==> config.mk <==
export PLATFORM = asap7
export DESIGN_NAME = stpw_ascii_tx
export DESIGN_NICKNAME = d
export VERILOG_FILES = /design/src/rtl/stpw_ascii_pkg.sv /design/src/rtl/stpw_ascii_tx_bin2ascii2.sv /design/src/rtl/stpw_ascii_tx.sv
export SDC_FILE = /design/constraint.sdc
export NUM_CORES = 1
export LEC_CHECK = 0
export ABC_AREA = 1
export BUFFER_PORTS_ARGS = -buffer_cell BUFx2_ASAP7_75t_R
export CAP_MARGIN = 0
export CORE_MARGIN = 1
export CORE_UTILIZATION = 55
export CORNER = WC
export DETAILED_ROUTE_END_ITERATION = 12
export PLACE_DENSITY = 0.88
export SYNTH_ARGS = -nofsm -noshare
export SYNTH_HDL_FRONTEND = slang
export SYNTH_SLANG_ARGS = --single-unit
==> constraint.sdc <==
# times in ps, capacitances in fF
create_clock -name clk -period 880 [get_ports clk]
set_input_delay 132 -clock clk [delete_from_list [all_inputs] [get_ports clk]]
set_output_delay 132 -clock clk [all_outputs]
set_load 1 [all_outputs]
==> src/rtl/stpw_ascii_pkg.sv <==
// Shared constants for the stopwatch time-to-ASCII serializer.
// Includes ASCII codes, frame lengths, time-word field layout and FSM states.
package stpw_ascii_pkg;

    localparam logic [7:0] ASCII_ZERO = 8'h30;
    localparam logic [7:0] ASCII_CR   = 8'h0D;
    localparam logic [7:0] ASCII_LF   = 8'h0A;

    localparam int unsigned FRAME_LEN_CRLF = 13;
    localparam int unsigned FRAME_LEN      = 11;

    // Field layout of the packed 24-bit time word {hour, min, sec, msec}.
    localparam int unsigned HOUR_LSB = 19;
    localparam int unsigned HOUR_W   = 5;
    localparam int unsigned MIN_LSB  = 13;
    localparam int unsigned MIN_W    = 6;
    localparam int unsigned SEC_LSB  = 7;
    localparam int unsigned SEC_W    = 6;
    localparam int unsigned MSEC_LSB = 0;
    localparam int unsigned MSEC_W   = 7;

    typedef enum logic [1:0] {
        ST_IDLE = 2'd0,
        ST_SEND = 2'd1,
        ST_DONE = 2'd2
    } state_t;

endpackage

==> src/rtl/stpw_ascii_tx_bin2ascii2.sv <==
// Combinational 7-bit binary to two ASCII decimal digits {tens, ones}.
// Values of 100 and above are clamped to 99.
module bin2ascii2
    import stpw_ascii_pkg::*;
(
    input  logic [6:0]  value,
    output logic [15:0] ascii
);

    logic [6:0] sat;
    logic [3:0] tens;
    logic [3:0] ones;

    always_comb begin
        sat   = (value >= 7'd100) ? 7'd99 : value;
        tens  = 4'(sat / 7'd10);
        ones  = 4'(sat % 7'd10);
        ascii = {ASCII_ZERO + {4'b0, tens}, ASCII_ZERO + {4'b0, ones}};
    end

endmodule

==> src/rtl/stpw_ascii_tx.sv <==
// Snapshots the packed time word on start and streams "HH:MM:SS.CC" as bytes.
// Define STPW_ASCII_CRLF_EN to append CR LF (13-byte frame instead of 11).
module stpw_ascii_tx
    import stpw_ascii_pkg::*;
#(
    parameter logic [7:0] SEP_HMS  = 8'h3A,
    parameter logic [7:0] SEP_FRAC = 8'h2E
) (
    input  logic        clk,
    input  logic        rst,
    input  logic        start,
    input  logic [23:0] time_data,
    input  logic        tx_ready,
    output logic        tx_valid,
    output logic [7:0]  tx_byte,
    output logic        busy,
    output logic        done
);

`ifdef STPW_ASCII_CRLF_EN
    localparam int unsigned LEN = FRAME_LEN_CRLF;
`else
    localparam int unsigned LEN = FRAME_LEN;
`endif
    localparam logic [3:0] LAST_IDX = 4'(LEN - 1);

    state_t      state, state_nx;
    logic [3:0]  idx, idx_nx;
    logic [23:0] snap, snap_nx;
    logic [15:0] hh, mm, ss, cc;
    logic        xfer;

    bin2ascii2 u_hour (.value(7'(snap[HOUR_LSB +: HOUR_W])), .ascii(hh));
    bin2ascii2 u_min  (.value(7'(snap[MIN_LSB  +: MIN_W])),  .ascii(mm));
    bin2ascii2 u_sec  (.value(7'(snap[SEC_LSB  +: SEC_W])),  .ascii(ss));
    bin2ascii2 u_msec (.value(7'(snap[MSEC_LSB +: MSEC_W])), .ascii(cc));

    always_ff @(posedge clk) begin
        if (rst) begin
            state <= ST_IDLE;
            idx   <= 4'd0;
            snap  <= 24'd0;
        end else begin
            state <= state_nx;
            idx   <= idx_nx;
            snap  <= snap_nx;
        end
    end

    assign xfer = tx_valid & tx_ready;

    always_comb begin
        state_nx = state;
        idx_nx   = idx;
        snap_nx  = snap;
        case (state)
            // DONE also samples start so frames can run back-to-back.
            ST_IDLE, ST_DONE: begin
                state_nx = ST_IDLE;
                if (start) begin
                    snap_nx  = time_data;
                    idx_nx   = 4'd0;
                    state_nx = ST_SEND;
                end
            end
            ST_SEND: begin
                if (xfer) begin
                    if (idx == LAST_IDX) begin
                        idx_nx   = 4'd0;
                        state_nx = ST_DONE;
                    end else begin
                        idx_nx = idx + 4'd1;
                    end
                end
            end
            default: state_nx = ST_IDLE;
        endcase
    end

    assign tx_valid = (state == ST_SEND);
    assign busy     = (state == ST_SEND);
    assign done     = (state == ST_DONE);

    // Byte only changes with idx, so it is stable while waiting for ready.
    always_comb begin
        tx_byte = 8'h00;
        if (state == ST_SEND) begin
            case (idx)
                4'd0:    tx_byte = hh[15:8];
                4'd1:    tx_byte = hh[7:0];
                4'd2:    tx_byte = SEP_HMS;
                4'd3:    tx_byte = mm[15:8];
                4'd4:    tx_byte = mm[7:0];
                4'd5:    tx_byte = SEP_HMS;
                4'd6:    tx_byte = ss[15:8];
                4'd7:    tx_byte = ss[7:0];
                4'd8:    tx_byte = SEP_FRAC;
                4'd9:    tx_byte = cc[15:8];
                4'd10:   tx_byte = cc[7:0];
`ifdef STPW_ASCII_CRLF_EN
                4'd11:   tx_byte = ASCII_CR;
                4'd12:   tx_byte = ASCII_LF;
`endif
                default: tx_byte = 8'h00;
            endcase
        end
    end

endmodule
---- Yosys cells after proc, flatten, opt, wreduce, memory -nomap -nowiden ----
Index checks and enable logic that the tools add are counted.
W data, S select, Z words.
operators by class
  add/sub/neg operators ................... 9
  divide/modulo/power cells ............... 8
  order comparisons ....................... 4
  equality and inequality tests ........... 15
  mux-type cells .......................... 14
  bitwise operators ....................... 1
  reduce and logical (&&, ||, !) cells .... 8
operator list
  operator               number
  $pmux W8 S10           1
  $add A6 B4 Y7 const A  8
  $div A7 B4 Y7 const B  4
  $mod A7 B4 Y7 const B  4
  $mux W7                4
  $eq A4 B3 Y1 const B   4
  $ge A6 B7 Y1 const B   2
  $eq A4 B4 Y1 const B   3
  $mux W4                3
  $eq A4 B2 Y1 const B   2
  $mux W8                1
  $pmux W4 S2            1
  $ge A5 B7 Y1 const B   1
  $ge A7 B7 Y1 const B   1
  $add A4 B1 Y4 const B  1
  $eq A4 B1 Y1 const B   1
  $logic_not A4 Y1       1
  $mux W2                2
  $ne A2 B1 Y1 const B   2
  $pmux W2 S2            1
  $reduce_and A2 Y1      2
  $reduce_or A2 Y1       2
  $reduce_and A3 Y1      1
  $eq A2 B1 Y1 const B   1
  other kinds (6)        6
word-level totals
  flip-flop bits (word level) ............. 30
  input port bits ......................... 28
  output and inout port bits .............. 11
  logic and storage cells ................. 62

---- Logic depth before layout (Yosys ltp) ----
Gate-level depths: netlist of the first run.
  depth after elaboration ................. 6
  mapped depth ............................ 19
  depth with buffers taken out ............ 18

---- Modules after synthesis ----
A second synthesis of the first run with hierarchy kept.
second synthesis, totals
  cells, all modules ...................... 582
  area, all modules ....................... 61.236 µm²
modules (own cells, without submodules)
  module                    instances  cells an instance  area each (µm²)
  stpw_ascii_tx             1          286                33.417
  bin2ascii2 at u_hour ...  3          74                 6.882
  bin2ascii2 at u_sec       1          74                 7.173

---- Worst setup path before layout of the first run ----
Ideal clock, no wire load.
  kind .................................... reg2out
  start point ............................. reg idx[2]
  end point ............................... out tx_byte[2]
  data arrival time ....................... 662.5 ps
  path slack .............................. 85.5 ps
  cell stages (with the launch flop) ...... 17
  path through ............................ DFFHQNx1 INVx2 NAND2x2 AOI21x1 NOR2x2 INVx2 OR3x1 NAND3x2 INVx2 OAI21x1 AOI21x1 NAND2x1 AOI21x1 OAI21x1 NAND2x1 NAND3x1 AOI21x1
between the ends
  longest elaborated chain between the ends .. 4
ends and longest elaborated chain
  element                                              line                 RTL
  start, declared                                      stpw_ascii_tx.sv:28  logic [3:0] idx, idx_nx;
  start signal, assigned                               stpw_ascii_tx.sv:45  idx <= idx_nx;
  $eq A4 B3 Y1 / $eq A4 B2 Y1 (equally long branches)  stpw_ascii_tx.sv:88  case (idx)
  $reduce_or A2 Y1 (no source line)                    n/a
  $pmux W8 S10 (*)                                     stpw_ascii_tx.sv:88
  $mux W8 (*)                                          stpw_ascii_tx.sv:87  if (state == ST_SEND) begin
  end, declared                                        stpw_ascii_tx.sv:15  output logic [7:0] tx_byte,
Mark *: on every way between the ends. The rest lies on a longest branch, timed or not.

---- Worst setup path after layout of the first run ----
  start point ............................. reg idx[0]
  end point ............................... out tx_byte[2]
The elaborated chain is that of the path after synthesis.

==> PnR_summary.wiki, run 1 <==
{| class="wikitable"
! Metric !! Value
|-
| Slew of the pin with the lowest slew margin || 164 ps
|-
| Leakage power || 610 nW
|-
| Routed wire length per instance || 1.74 um
|-
| Sinks on Clock Net || 30
|-
| Setup-failing EPs final || 3
|-
| Post-DP Area || 44.5 sq um
|-
| Post-detailed-route count of antenna-violating nets || 0
|-
| Dominant synthesized flop cell || DFFHQNx1_ASAP7_75t_R
|-
| Top cells by count, synth || OA21x2_ASAP7_75t_R, INVx1_ASAP7_75t_R, NAND2x1_ASAP7_75t_R
|-
| Global-route usage over all layers || 9.55%
|-
| Setup TNS || -85.9 ps
|-
| Combinational share of power || 43.7%
|-
| Global-route congestion overflow total || 0
|-
| Clock transition time at the flip-flop clock pins of the worst setup and hold paths || 44 ps
|-
| H-tree lvl count || 2
|-
| Max-capacitance violation count || 0
|-
| Placement row count || 31
|-
| Vias || 3305
|-
| Max stage delay on crit path || 120 ps
|-
| Data arrival time of the worst path || 781 ps
|-
| Placeable core area || 71.4 sq um
|-
| First-pass iteration count of the detailed router || 3
|-
| Total routed wirelength || 847 um
|-
| Latest clock arrival within the worst-skew pair || 75 ps
|-
| Number of antenna cells inserted || 0
|-
| Via count of the first global-routing pass || 3119
|-
| Most frequently used cell type in the post-synthesis netlist || OA21x2_ASAP7_75t_R
|-
| Status || finished with violations
|-
| Async SR Flop Fraction || 0%
|-
| Part of the cycle the worst path needs || 104%
|-
| Crit end category || output port
|-
| Most area-hungry cell type in the Yosys netlist || DFFHQNx1_ASAP7_75t_R
|-
| Root Buffer || BUFx2_ASAP7_75t_R
|-
| Switching Power || 38.6 uW
|-
| Setup ws final || -32.6 ps
|-
| Initial DRC Count || 71
|-
| Required time at the endpoint of the critical path || 748 ps
|-
| Top-level port count || 39
|-
| Growth of design area from synthesis to finish || 19.0%
|-
| Mapped cell area || 40.7 sq um
|-
| Worst ir drop on vdd || 0.000768 V
|-
| Filler cells || 346
|-
| Worst reg2reg setup slack || 430 ps
|-
| Internal Dissipation || 66.9 uW
|-
| DR vias/cell || 6.80
|-
| Net switching fraction of the power || 36.4%
|-
| Highest net fanout along the worst path || 7
|-
| Cell type with the highest occurrence count on the critical path || AOI21x1_ASAP7_75t_R
|-
| Register area share after synthesis || 21.5%
|-
| Weighted congestion at the end of routability-driven global placement || 0.590
|-
| Sequential cell fraction of total power || 34.2%
|-
| Max Root-Sink Buffers || 2
|-
| Die X-Extent || 10.6 um
|-
| Proportion of netlist area held by the largest area contributor || 21.5%
|-
| Top post-synthesis cells by area || DFFHQNx1_ASAP7_75t_R, OA21x2_ASAP7_75t_R, NAND2x1_ASAP7_75t_R
|-
| Final Skew || 4.85 ps
|-
| P per Cell Area || 2190 nW/um^2
|-
| Highest clock rate || 1100 MHz
|-
| Final Hold Violating Endpoints || 0
|-
| Failing checks || setup timing
|-
| Register-to-Register Path Depth || 5
|-
| Y dimension of the die || 10.6 um
|-
| Clock tree from TritonCTS || done
|-
| Number of max-slew violations in the final report || 0
|-
| Post-synthesis cell count || 356
|-
| CTS buffer count || 5
|-
| Critical R2R Launch || state[0]$_SDFFE_PP0P_
|-
| Area of all placed cells without fillers || 48.4 sq um
|-
| Worst min path class || primary input to flip-flop
|-
| Die footprint || 112 sq um
|-
| Clock power share || 22.2%
|-
| Worst setup SP type || flip-flop
|-
| Proportion of layout cells with a drive suffix above 1 || 44.3%
|-
| Cell-by-cell trace of the critical path || NOR2x2 -> BUFx6f -> OAI21x1 -> NAND3x1 -> NAND2x2 -> NOR2x2 -> AND2x4 -> OR3x2 -> INVx3 -> AOI21x1 -> NAND2x1 -> AOI21x1 -> OAI21x1 -> NAND2x1 -> NAND3x1 -> AOI21x1 -> BUFx3
|-
| Reg-to-Reg End || snap[0]$_SDFFE_PP0P_
|-
| Count of cell types in the netlist || 34
|-
| Setup repair after global routing missed its margin || yes
|-
| Number of synthesized register bits || 30
|-
| Maximum number of pins on one net before global-route repair || 25
|-
| Number of warnings reported in the yosys synthesis log || 1
|-
| Slowest cell on the critical path || DFFHQNx2_ASAP7_75t_R
|-
| Drc violations || 0
|-
| Post-cts hold buffer count || 0
|-
| Worst setup path category || flip-flop to output port
|-
| Global-route wire length before repair || 1.41 mm
|-
| Crit path time final || 913 ps
|-
| IO Port Bufs || 36
|-
| Headroom to the max-slew limit || 48.7%
|-
| Average cell area after synthesis || 0.114 sq um
|-
| Start point of the critical path || idx[0]$_SDFFE_PP0P_
|-
| Net count reported at finish || 451
|-
| Final HPWL DP || 644 um
|-
| Capturing element of the worst setup path || tx_byte[2]
|-
| Starting density of the core || 57.0%
|}
==> how the worst min path moves through the flow <==
stage          slack (ps)                     to  cells after the start                  start
4_1_cts                68  state[0]$_SDFFE_PP0P_                      2                    rst
3_3_place_gp          104  snap[14]$_SDFFE_PP0P_                      2  snap[14]$_SDFFE_PP0P_
5_1_grt                65  state[0]$_SDFFE_PP0P_                      2                    rst
3_5_place_dp          106  snap[14]$_SDFFE_PP0P_                      2  snap[14]$_SDFFE_PP0P_
6_report               71  state[0]$_SDFFE_PP0P_                      2                    rst
2_1_floorplan         101  snap[14]$_SDFFE_PP0P_                      2  snap[14]$_SDFFE_PP0P_
==> cell usage in the layout, fill, tap and decap left out, drive strengths merged, types with 16 or more instances in the layout <==
master  netlist  layout
BUF          16      82
INV          56      57
OA21         52      52
NAND2        37      37
NOR2         33      33
DFFHQN       30      30
AOI21        25      25
OAI21        18      18
NAND3        16      16
==> critical path, delay by kind of cell (launching register included) <==
kind                   cells  cell delay [ps]
DFF                        1              120
AOI/OAI and AO/OA          5              155
buffers and inverters      3               86
and+or+nand+nor            9              341
==> what timing repair did <==
action	in CTS	in global routing
endpoints found under the setup margin	4	4
gates resized for setup	21	3
cloned	0	0
pin swaps	19	8
setup buffers	21	9
==> flip-flops by register name, summed over array words and instances (netlist names) <==
| signal | count |
|---|---|
| snap | 24 |
| state | 2 |
| idx | 4 |
==> final cells by class <==
cell class	instances	area [sq um]	share of cell area, %
sequential	30	8.78	18.1
timing repair buffer	75	5.85	12.1
tap	62	1.81	3.73
tie	2	0.0875	0.181
clock buffer	7	0.773	1.59
inverter	56	2.65	5.48
clock inverter	1	0.0729	0.150
multi-input combinational	253	28.4	58.7
==> per-layer routing <==
layer	wire (um)	vias up	global-route usage (%)
M1	-	1313	-
M2	300	1788	20.6
M3	439	187	20.6
M4	84	17	2.69
M5	22	0	2.08
M6	0	0	0
M7	0	-	0
==> power groups by stage <==
stage / logic, mW / registers (mW) / clock network (mW)
global route: 0.0487 / 0.0364 / 0.0249
detailed placement: 0.0424 / 0.0375 / 0
finish: 0.0464 / 0.0363 / 0.0235
CTS: 0.0452 / 0.0363 / 0.0238
global placement: 0.0416 / 0.0375 / 0
floorplan: 0.0377 / 0.0371 / 0
==> cells by family (layout without fill, tap and decap cells) <==
group | Yosys count | count (layout) | share of synthesized area [%]
XOR/XNOR | 3 | 3 | 1.18
AND/OR/NAND/NOR | 126 | 126 | 33.9
AO/OA/AOI/OAI | 124 | 124 | 33.5
buffers and inverters | 72 | 139 | 9.78
flip-flops | 30 | 30 | 21.5
other | 1 | 2 | 0.107
==> metrics by stage <==
step	hold slack (ps)	std cells	total power [mW]	setup slack (ps)	util (%)
floorplan	101	357	0.0748	85.5	-
global placement	104	448	0.0791	34.1	62.3
detailed placement	106	448	0.0800	14.7	62.3
CTS	68.1	477	0.105	-22.1	66.7
global route	65.4	486	0.110	-60.1	67.8
finish	70.6	486	0.106	-32.6	67.8
Power figures use the tool's default switching activity.
==> inputs of run 2 (changes only) <==
Settings changed: GPL_TIMING_DRIVEN set to 0.
==> PnR_summary.wiki, run 2 (same netlist as run 1, synthesis figures left out) <==
{| class="wikitable"
! Metric !! Value
|-
| Status || finished with violations
|-
| Failing checks || setup timing
|-
| Setup ws final || -15.7 ps (+16.9 ps)
|-
| Setup repair after global routing missed its margin || yes
|-
| Via count of the first global-routing pass || 3039 (-2.6%)
|-
| Switching Power || 39.8 uW (+2.9%)
|-
| Slew of the pin with the lowest slew margin || 98.0 ps (-66.1 ps)
|-
| Clock tree from TritonCTS || done
|-
| Placeable core area || 71.4 sq um (unchanged)
|-
| CTS buffer count || 5 (unchanged)
|-
| Worst Hold Launch || rst
|-
| Final Skew || 6.87 ps (+2.02 ps)
|-
| Worst ir drop on vdd || 0.000805 V (+4.7%)
|-
| Reg area || 8.75 sq um (-0.33%)
|-
| Number of max-slew violations in the final report || 0 (unchanged)
|-
| Area of all placed cells without fillers || 50.5 sq um (+4.2%)
|-
| Weighted congestion at the end of routability-driven global placement || 0.572 (-3.0%)
|-
| Leakage power || 663 nW (+8.7%)
|-
| Max-capacitance violation count || 0 (unchanged)
|-
| Hold Path End || state[0]$_SDFFE_PP0P_
|-
| Clock power share || 22.3% (about the same)
|-
| First-pass iteration count of the detailed router || 3 (unchanged)
|-
| DR vias/cell || 6.46 (-5.1%)
|-
| Highest clock rate || 1120 MHz (+1.9%)
|-
| Crit end category || output port
|-
| Post-cts hold buffer count || 0 (unchanged)
|-
| P per Cell Area || 2160 nW/um^2 (-1.5%)
|-
| Top-level port count || 39 (unchanged)
|-
| Net count reported at finish || 476 (+5.5%)
|-
| Final HPWL DP || 635 um (-1.3%)
|-
| Initial DRC Count || 32 (-55%)
|-
| Routed wire length per instance || 1.71 um (-1.6%)
|-
| Die X-Extent || 10.6 um (unchanged)
|-
| Internal Dissipation || 68.6 uW (+2.4%)
|-
| Latest clock arrival within the worst-skew pair || 78 ps (+4 ps)
|-
| Root Buffer || BUFx2_ASAP7_75t_R
|-
| Headroom to the max-slew limit || 69.4% (+21 points)
|-
| Net switching fraction of the power || 36.5% (+0.10 points)
|-
| Reg-to-Reg End || idx[3]$_SDFFE_PP0P_
|-
| Max Root-Sink Buffers || 2 (unchanged)
|-
| Global-route congestion overflow total || 0 (unchanged)
|-
| Data arrival time of the worst path || 764 ps (-17 ps)
|-
| Vias || 3299 (-0.18%)
|-
| Final Hold Violating Endpoints || 0 (unchanged)
|-
| Sinks on Clock Net || 30 (unchanged)
|-
| Register-to-Register Path Depth || 9 (+4)
|-
| Critical R2R Launch || idx[2]$_SDFFE_PP0P_
|-
| Filler cells || 331 (-4.3%)
|-
| Sequential cell fraction of total power || 33.1% (-1.1 points)
|-
| IO Port Bufs || 36 (unchanged)
|-
| Minimum setup slack after placement || -4.78 ps (-19.5 ps)
|-
| Part of the cycle the worst path needs || 102% (-1.9 points)
|-
| Highest-count cells in the layout ignoring fill and taps || BUFx2_ASAP7_75t_R, OA21x2_ASAP7_75t_R, INVx1_ASAP7_75t_R, DFFHQNx1_ASAP7_75t_R, NAND2x1_ASAP7_75t_R
|-
| M2 Routed Length || 307 um (+2.3%)
|-
| Crit path time final || 896 ps (-16.9 ps)
|-
| Total routed wirelength || 876 um (+3.4%)
|-
| Worst setup SP type || flip-flop
|-
| Required time at the endpoint of the critical path || 748 ps (about the same)
|-
| Placement row count || 31 (unchanged)
|-
| Post-layout utilization of the core || 70.7% (+2.9 points)
|-
| H-tree lvl count || 2 (unchanged)
|-
| Worst min path class || primary input to flip-flop
|-
| Highest net fanout along the worst path || 7 (unchanged)
|-
| Proportion of layout cells with a drive suffix above 1 || 46.3% (+2.0 points)
|-
| Area occupied by multi-input gates || 28.3 sq um (-0.46%)
|-
| Combinational share of power || 44.6% (+0.9 points)
|-
| WL M4 || 103 um (+23%)
|-
| Setup-failing EPs final || 3 (unchanged)
|-
| Hold path depth || 2 (unchanged)
|-
| Setup TNS || -35.4 ps (+50.5 ps)
|-
| Global-route wire length before repair || 1.35 mm (-4.0%)
|-
| Length of routed M3 wiring || 449 um (+2.3%)
|-
| Growth of design area from synthesis to finish || 24.0%
|-
| Starting density of the core || 57.0% (unchanged)
|-
| Die footprint || 112 sq um (unchanged)
|-
| Global-route usage over all layers || 9.27% (-0.28 points)
|-
| Drc violations || 0 (unchanged)
|-
| Largest reg by FF count || snap
|-
| Post-detailed-route count of antenna-violating nets || 0 (unchanged)
|-
| Maximum number of pins on one net before global-route repair || 11 (-56%)
|-
| Registers with the highest flip-flop counts || snap (24), idx (4), state (2)
|-
| Worst reg2reg setup slack || 460 ps (+30 ps)
|-
| Flip-flop count of the largest register, all copies and words added || 24 (unchanged)
|-
| Worst setup path category || flip-flop to output port
|-
| Clock transition time at the flip-flop clock pins of the worst setup and hold paths || 49 ps (+6 ps)
|-
| Number of antenna cells inserted || 0 (unchanged)
|-
| Most common cell after layout, fill and taps aside || BUFx2_ASAP7_75t_R
|-
| Post-DP Area || 45.2 sq um (+1.6%)
|-
| Y dimension of the die || 10.6 um (unchanged)
|}
[run 2: layout make-up]
cell class                      count  share of cell area [%]
Timing Repair Buffer               84                    13.0
Clock inverter                      1                   0.144
Multi-Input combinational cell    253                    56.0
Clock buffer                        7                    1.53
Tie cell                            2                   0.173
Sequential cell                    30                    17.3
Tap cell                           62                    3.58
Inverter                           56                    5.34
Buffer                             16                    2.89
[run 2: how the worst max path moves through the flow]
stage	from	to	slack, ps
6_report	idx[2]$_SDFFE_PP0P_	tx_byte[2]	-16
5_1_grt	idx[2]$_SDFFE_PP0P_	tx_byte[2]	-49
4_1_cts	idx[0]$_SDFFE_PP0P_	tx_byte[2]	-20
3_5_place_dp	idx[2]$_SDFFE_PP0P_	tx_byte[2]	-5
3_3_place_gp	idx[2]$_SDFFE_PP0P_	tx_byte[2]	9
2_1_floorplan	idx[2]$_SDFFE_PP0P_	tx_byte[2]	85
[run 2: worst max-delay path, stage by stage, from the launching register on]
cell and delay, ps:
DFFHQNx1_ASAP7_75t_R 106, BUFx3_ASAP7_75t_R 42, AND2x4_ASAP7_75t_R 37, NAND2x2_ASAP7_75t_R 38, INVx4_ASAP7_75t_R 25, NOR2x2_ASAP7_75t_R 36
INVx2_ASAP7_75t_R 19, OR3x1_ASAP7_75t_R 58, NAND3x2_ASAP7_75t_R 33, INVx3_ASAP7_75t_R 23, OAI21x1_ASAP7_75t_R 19, AOI21x1_ASAP7_75t_R 46
BUFx3_ASAP7_75t_R 42, NOR2x1_ASAP7_75t_R 16, NOR2x1_ASAP7_75t_R 17, AOI21x1_ASAP7_75t_R 27, NAND2x1_ASAP7_75t_R 22, NAND3x1_ASAP7_75t_R 25
AOI21x1_ASAP7_75t_R 18, BUFx3_ASAP7_75t_R 31
[run 2: stage by stage]
stage	cells	total power [mW]	hold slack [ps]
floorplan	357	0.0748	101
global placement	455	0.0798	104
detailed placement	455	0.0806	105
CTS	492	0.107	62.4
global route	511	0.113	57.2
finish	511	0.109	61.0
[run 2: what timing repair did]
action / 4_1_cts / 5_1_grt
setup endpoints to repair: 4 / 4
pin swaps: 20 / 25
setup buffers: 29 / 19
gates resized for setup: 14 / 12
[run 2: power by group through the flow]
stage          registers, mW  clock network, mW  logic [mW]
6_report              0.0361             0.0243      0.0486
4_1_cts               0.0360             0.0243      0.0465
3_5_place_dp          0.0373                  0      0.0433
2_1_floorplan         0.0371                  0      0.0377
3_3_place_gp          0.0373                  0      0.0425
5_1_grt               0.0362             0.0254      0.0509
[run 2: per-layer routing]
layer  global-route usage, %  part of all wire, %
M4                      3.34                   12
M5                      1.66                  1.9
M2                      20.7                   35
M6                         0                    0
M7                         0                    0
M3                      19.1                   51
==> inputs of run 3 (changes only) <==
Settings changed: PLACE_DENSITY 0.88 to 0.78.
==> PnR_summary.wiki, run 3 (same netlist as run 1, synthesis figures left out) <==
{| class="wikitable"
! Metric !! Value
|-
| Final Hold Violating Endpoints || 0 (unchanged)
|-
| Via count of the first global-routing pass || 3145 (+3.5%)
|-
| Clock tree from TritonCTS || done
|-
| Net count reported at finish || 469 (-1.5%)
|-
| Crit path time final || 897 ps (+1.31 ps)
|-
| Largest reg by FF count || snap
|-
| Vias || 3260 (-1.2%)
|-
| Sinks on Clock Net || 30 (unchanged)
|-
| Root Buffer || BUFx2_ASAP7_75t_R
|-
| Setup TNS || -38.4 ps (-3.00 ps)
|-
| Weighted congestion at the end of routability-driven global placement || 0.588 (+2.8%)
|-
| Starting density of the core || 57.0% (unchanged)
|-
| Setup repair after global routing missed its margin || yes
|-
| Number of antenna cells inserted || 0 (unchanged)
|-
| Proportion of layout cells with a drive suffix above 1 || 45.7% (-0.62 points)
|-
| Worst ir drop on vdd || 0.000859 V (+6.8%)
|-
| Count of non-filler cells in the finished layout || 504 (-1.4%)
|-
| Placeable core area || 71.4 sq um (unchanged)
|-
| Max Root-Sink Buffers || 2 (unchanged)
|-
| Required time at the endpoint of the critical path || 748 ps (about the same)
|-
| Highest-count cells in the layout ignoring fill and taps || BUFx2_ASAP7_75t_R, OA21x2_ASAP7_75t_R, INVx1_ASAP7_75t_R, DFFHQNx1_ASAP7_75t_R, NAND2x1_ASAP7_75t_R
|-
| Post-cts hold buffer count || 0 (unchanged)
|-
| Final Skew || 7.82 ps (+0.955 ps)
|-
| Setup-failing EPs final || 3 (unchanged)
|-
| Die footprint || 112 sq um (unchanged)
|-
| Final HPWL DP || 636 um (+0.16%)
|-
| Post-detailed-route count of antenna-violating nets || 0 (unchanged)
|-
| Maximum number of pins on one net before global-route repair || 11 (unchanged)
|-
| Headroom to the max-slew limit || 68.8% (-0.52 points)
|-
| Failing checks || setup timing
|-
| Highest clock rate || 1110 MHz (-0.15%)
|-
| Flip-flop count of the largest register, all copies and words added || 24 (unchanged)
|-
| Routed wire length per instance || 1.63 um (-4.7%)
|-
| CTS buffer count || 5 (unchanged)
|-
| Top-level port count || 39 (unchanged)
|-
| Global-route wire length before repair || 1.37 mm (+0.81%)
|-
| Setup ws final || -17.0 ps (-1.31 ps)
|-
| Total power draw || 114 uW (+4.8%)
|-
| Post-layout utilization of the core || 70.3% (-0.37 points)
|-
| Status || finished with violations
|-
| H-tree lvl count || 2 (unchanged)
|-
| IO Port Bufs || 36 (unchanged)
|-
| Total routed wirelength || 823 um (-6.1%)
|-
| Count of placed standard cells including taps || 455 (unchanged)
|-
| First-pass iteration count of the detailed router || 4 (+1)
|-
| Crit end category || output port
|-
| Part of the cycle the worst path needs || 102% (+0.15 points)
|-
| Area of all placed cells without fillers || 50.2 sq um (-0.52%)
|-
| Worst min path class || primary input to flip-flop
|-
| Number of max-slew violations in the final report || 0 (unchanged)
|-
| Worst setup SP type || flip-flop
|-
| Registers with the highest flip-flop counts || snap (24), idx (4), state (2)
|-
| Worst setup path category || flip-flop to output port
|-
| Growth of design area from synthesis to finish || 23.4%
|-
| Highest net fanout along the worst path || 7 (unchanged)
|-
| Y dimension of the die || 10.6 um (unchanged)
|-
| DR vias/cell || 6.47 (+0.19%)
|-
| Slew of the pin with the lowest slew margin || 99.7 ps (+1.67 ps)
|-
| Data arrival time of the worst path || 765 ps (about the same)
|-
| Global-route usage over all layers || 9.22% (-0.055 points)
|-
| Initial DRC Count || 48 (+50%)
|-
| Global-route congestion overflow total || 0 (unchanged)
|-
| Placement row count || 31 (unchanged)
|-
| Max-capacitance violation count || 0 (unchanged)
|-
| Latest clock arrival within the worst-skew pair || 76 ps (-2 ps)
|-
| Post-DP Area || 45.2 sq um (unchanged)
|-
| P per Cell Area || 2270 nW/um^2 (+5.4%)
|-
| Clock transition time at the flip-flop clock pins of the worst setup and hold paths || 52 ps (+3 ps)
|-
| Filler cells || 389 (+18%)
|-
| Drc violations || 0 (unchanged)
|-
| Most common cell after layout, fill and taps aside || BUFx2_ASAP7_75t_R
|-
| Leakage power || 656 nW (-1.0%)
|-
| Die X-Extent || 10.6 um (unchanged)
|}
==> run 3: changes by cell type in the layout (fill, tap and decap cells not counted) <==
cell / delta
BUFx3_ASAP7_75t_R: -5
INVx3_ASAP7_75t_R: -2
NOR2x1_ASAP7_75t_R: -2
NOR2x2_ASAP7_75t_R: +2
BUFx10_ASAP7_75t_R: -1
BUFx2_ASAP7_75t_R: -1
BUFx24_ASAP7_75t_R: +1
INVx1_ASAP7_75t_R: +1
==> run 3: routing by layer <==
layer  routed length [um]  track usage, %  share of wire, %  vias to the layer above
M6                      0               0                 0                        0
M7                      0               0                 0                        -
M4                     87            2.72                11                       18
M2                    307            21.0                37                     1728
M3                    415            19.3                50                      165
M1                      -               -                 -                     1349
M5                     14            1.40               1.7                        0
==> run 3: critical path: stages (launching register included) <==
cell and delay, ps:
DFFHQNx1_ASAP7_75t_R 89, BUFx6f_ASAP7_75t_R 38, BUFx2_ASAP7_75t_R 34, NOR2x2_ASAP7_75t_R 22
NAND2x2_ASAP7_75t_R 27, INVx4_ASAP7_75t_R 20, NOR2x2_ASAP7_75t_R 30, NAND3x2_ASAP7_75t_R 38
NOR2x2_ASAP7_75t_R 35, AND2x4_ASAP7_75t_R 38, OR3x2_ASAP7_75t_R 60, INVx3_ASAP7_75t_R 15
AOI21x1_ASAP7_75t_R 33, BUFx3_ASAP7_75t_R 44, NOR2x1_ASAP7_75t_R 17, NOR2x1_ASAP7_75t_R 17
AOI21x1_ASAP7_75t_R 27, NAND2x1_ASAP7_75t_R 22, NAND3x1_ASAP7_75t_R 27, AOI21x1_ASAP7_75t_R 17
BUFx3_ASAP7_75t_R 31
==> run 3: report_power, final <==
group | switching (mW) | total, mW | internal (mW)
clock network | 0.0122 | 0.0310 | 0.0187
registers | 0.00150 | 0.0360 | 0.0344
logic | 0.0259 | 0.0472 | 0.0208
==> run 3: layout make-up <==
type / count / area (sq um) / area share [%]
buffer: 16 / 1.46 / 2.90
inverter: 56 / 2.67 / 5.31
multi-input combinational: 253 / 28.4 / 56.6
timing repair buffer: 77 / 5.92 / 11.8
tap: 62 / 1.81 / 3.60
clock buffer: 8 / 1.12 / 2.24
tie: 2 / 0.0875 / 0.174
sequential: 30 / 8.75 / 17.4
==> run 3: worst paths after layout <==
check | slack, ps | end | from | cells after the start
hold / removal | 65 | state[0]$_SDFFE_PP0P_ | rst | 2
hold reg to reg | 106 | snap[14]$_SDFFE_PP0P_ | snap[14]$_SDFFE_PP0P_ | 2
setup / recovery | -17 | tx_byte[2] | idx[0]$_SDFFE_PP0P_ | 20
setup reg to reg | 444 | idx[3]$_SDFFE_PP0P_ | idx[2]$_SDFFE_PP0P_ | 10
==> run 3: what timing repair did <==
item	in CTS	in global routing
pin swaps	33	13
gates resized for setup	16	3
setup buffers	32	9
setup endpoints to repair	4	4
==> run 3: metrics by stage <==
stage / hold WS (ps) / setup WS [ps]
6_report: 64.9 / -17.0
5_1_grt: 64.5 / -47.8
4_1_cts: 65.2 / -14.0
3_5_place_dp: 106 / -1.86
3_3_place_gp: 103 / 5.46
2_1_floorplan: 101 / 85.5
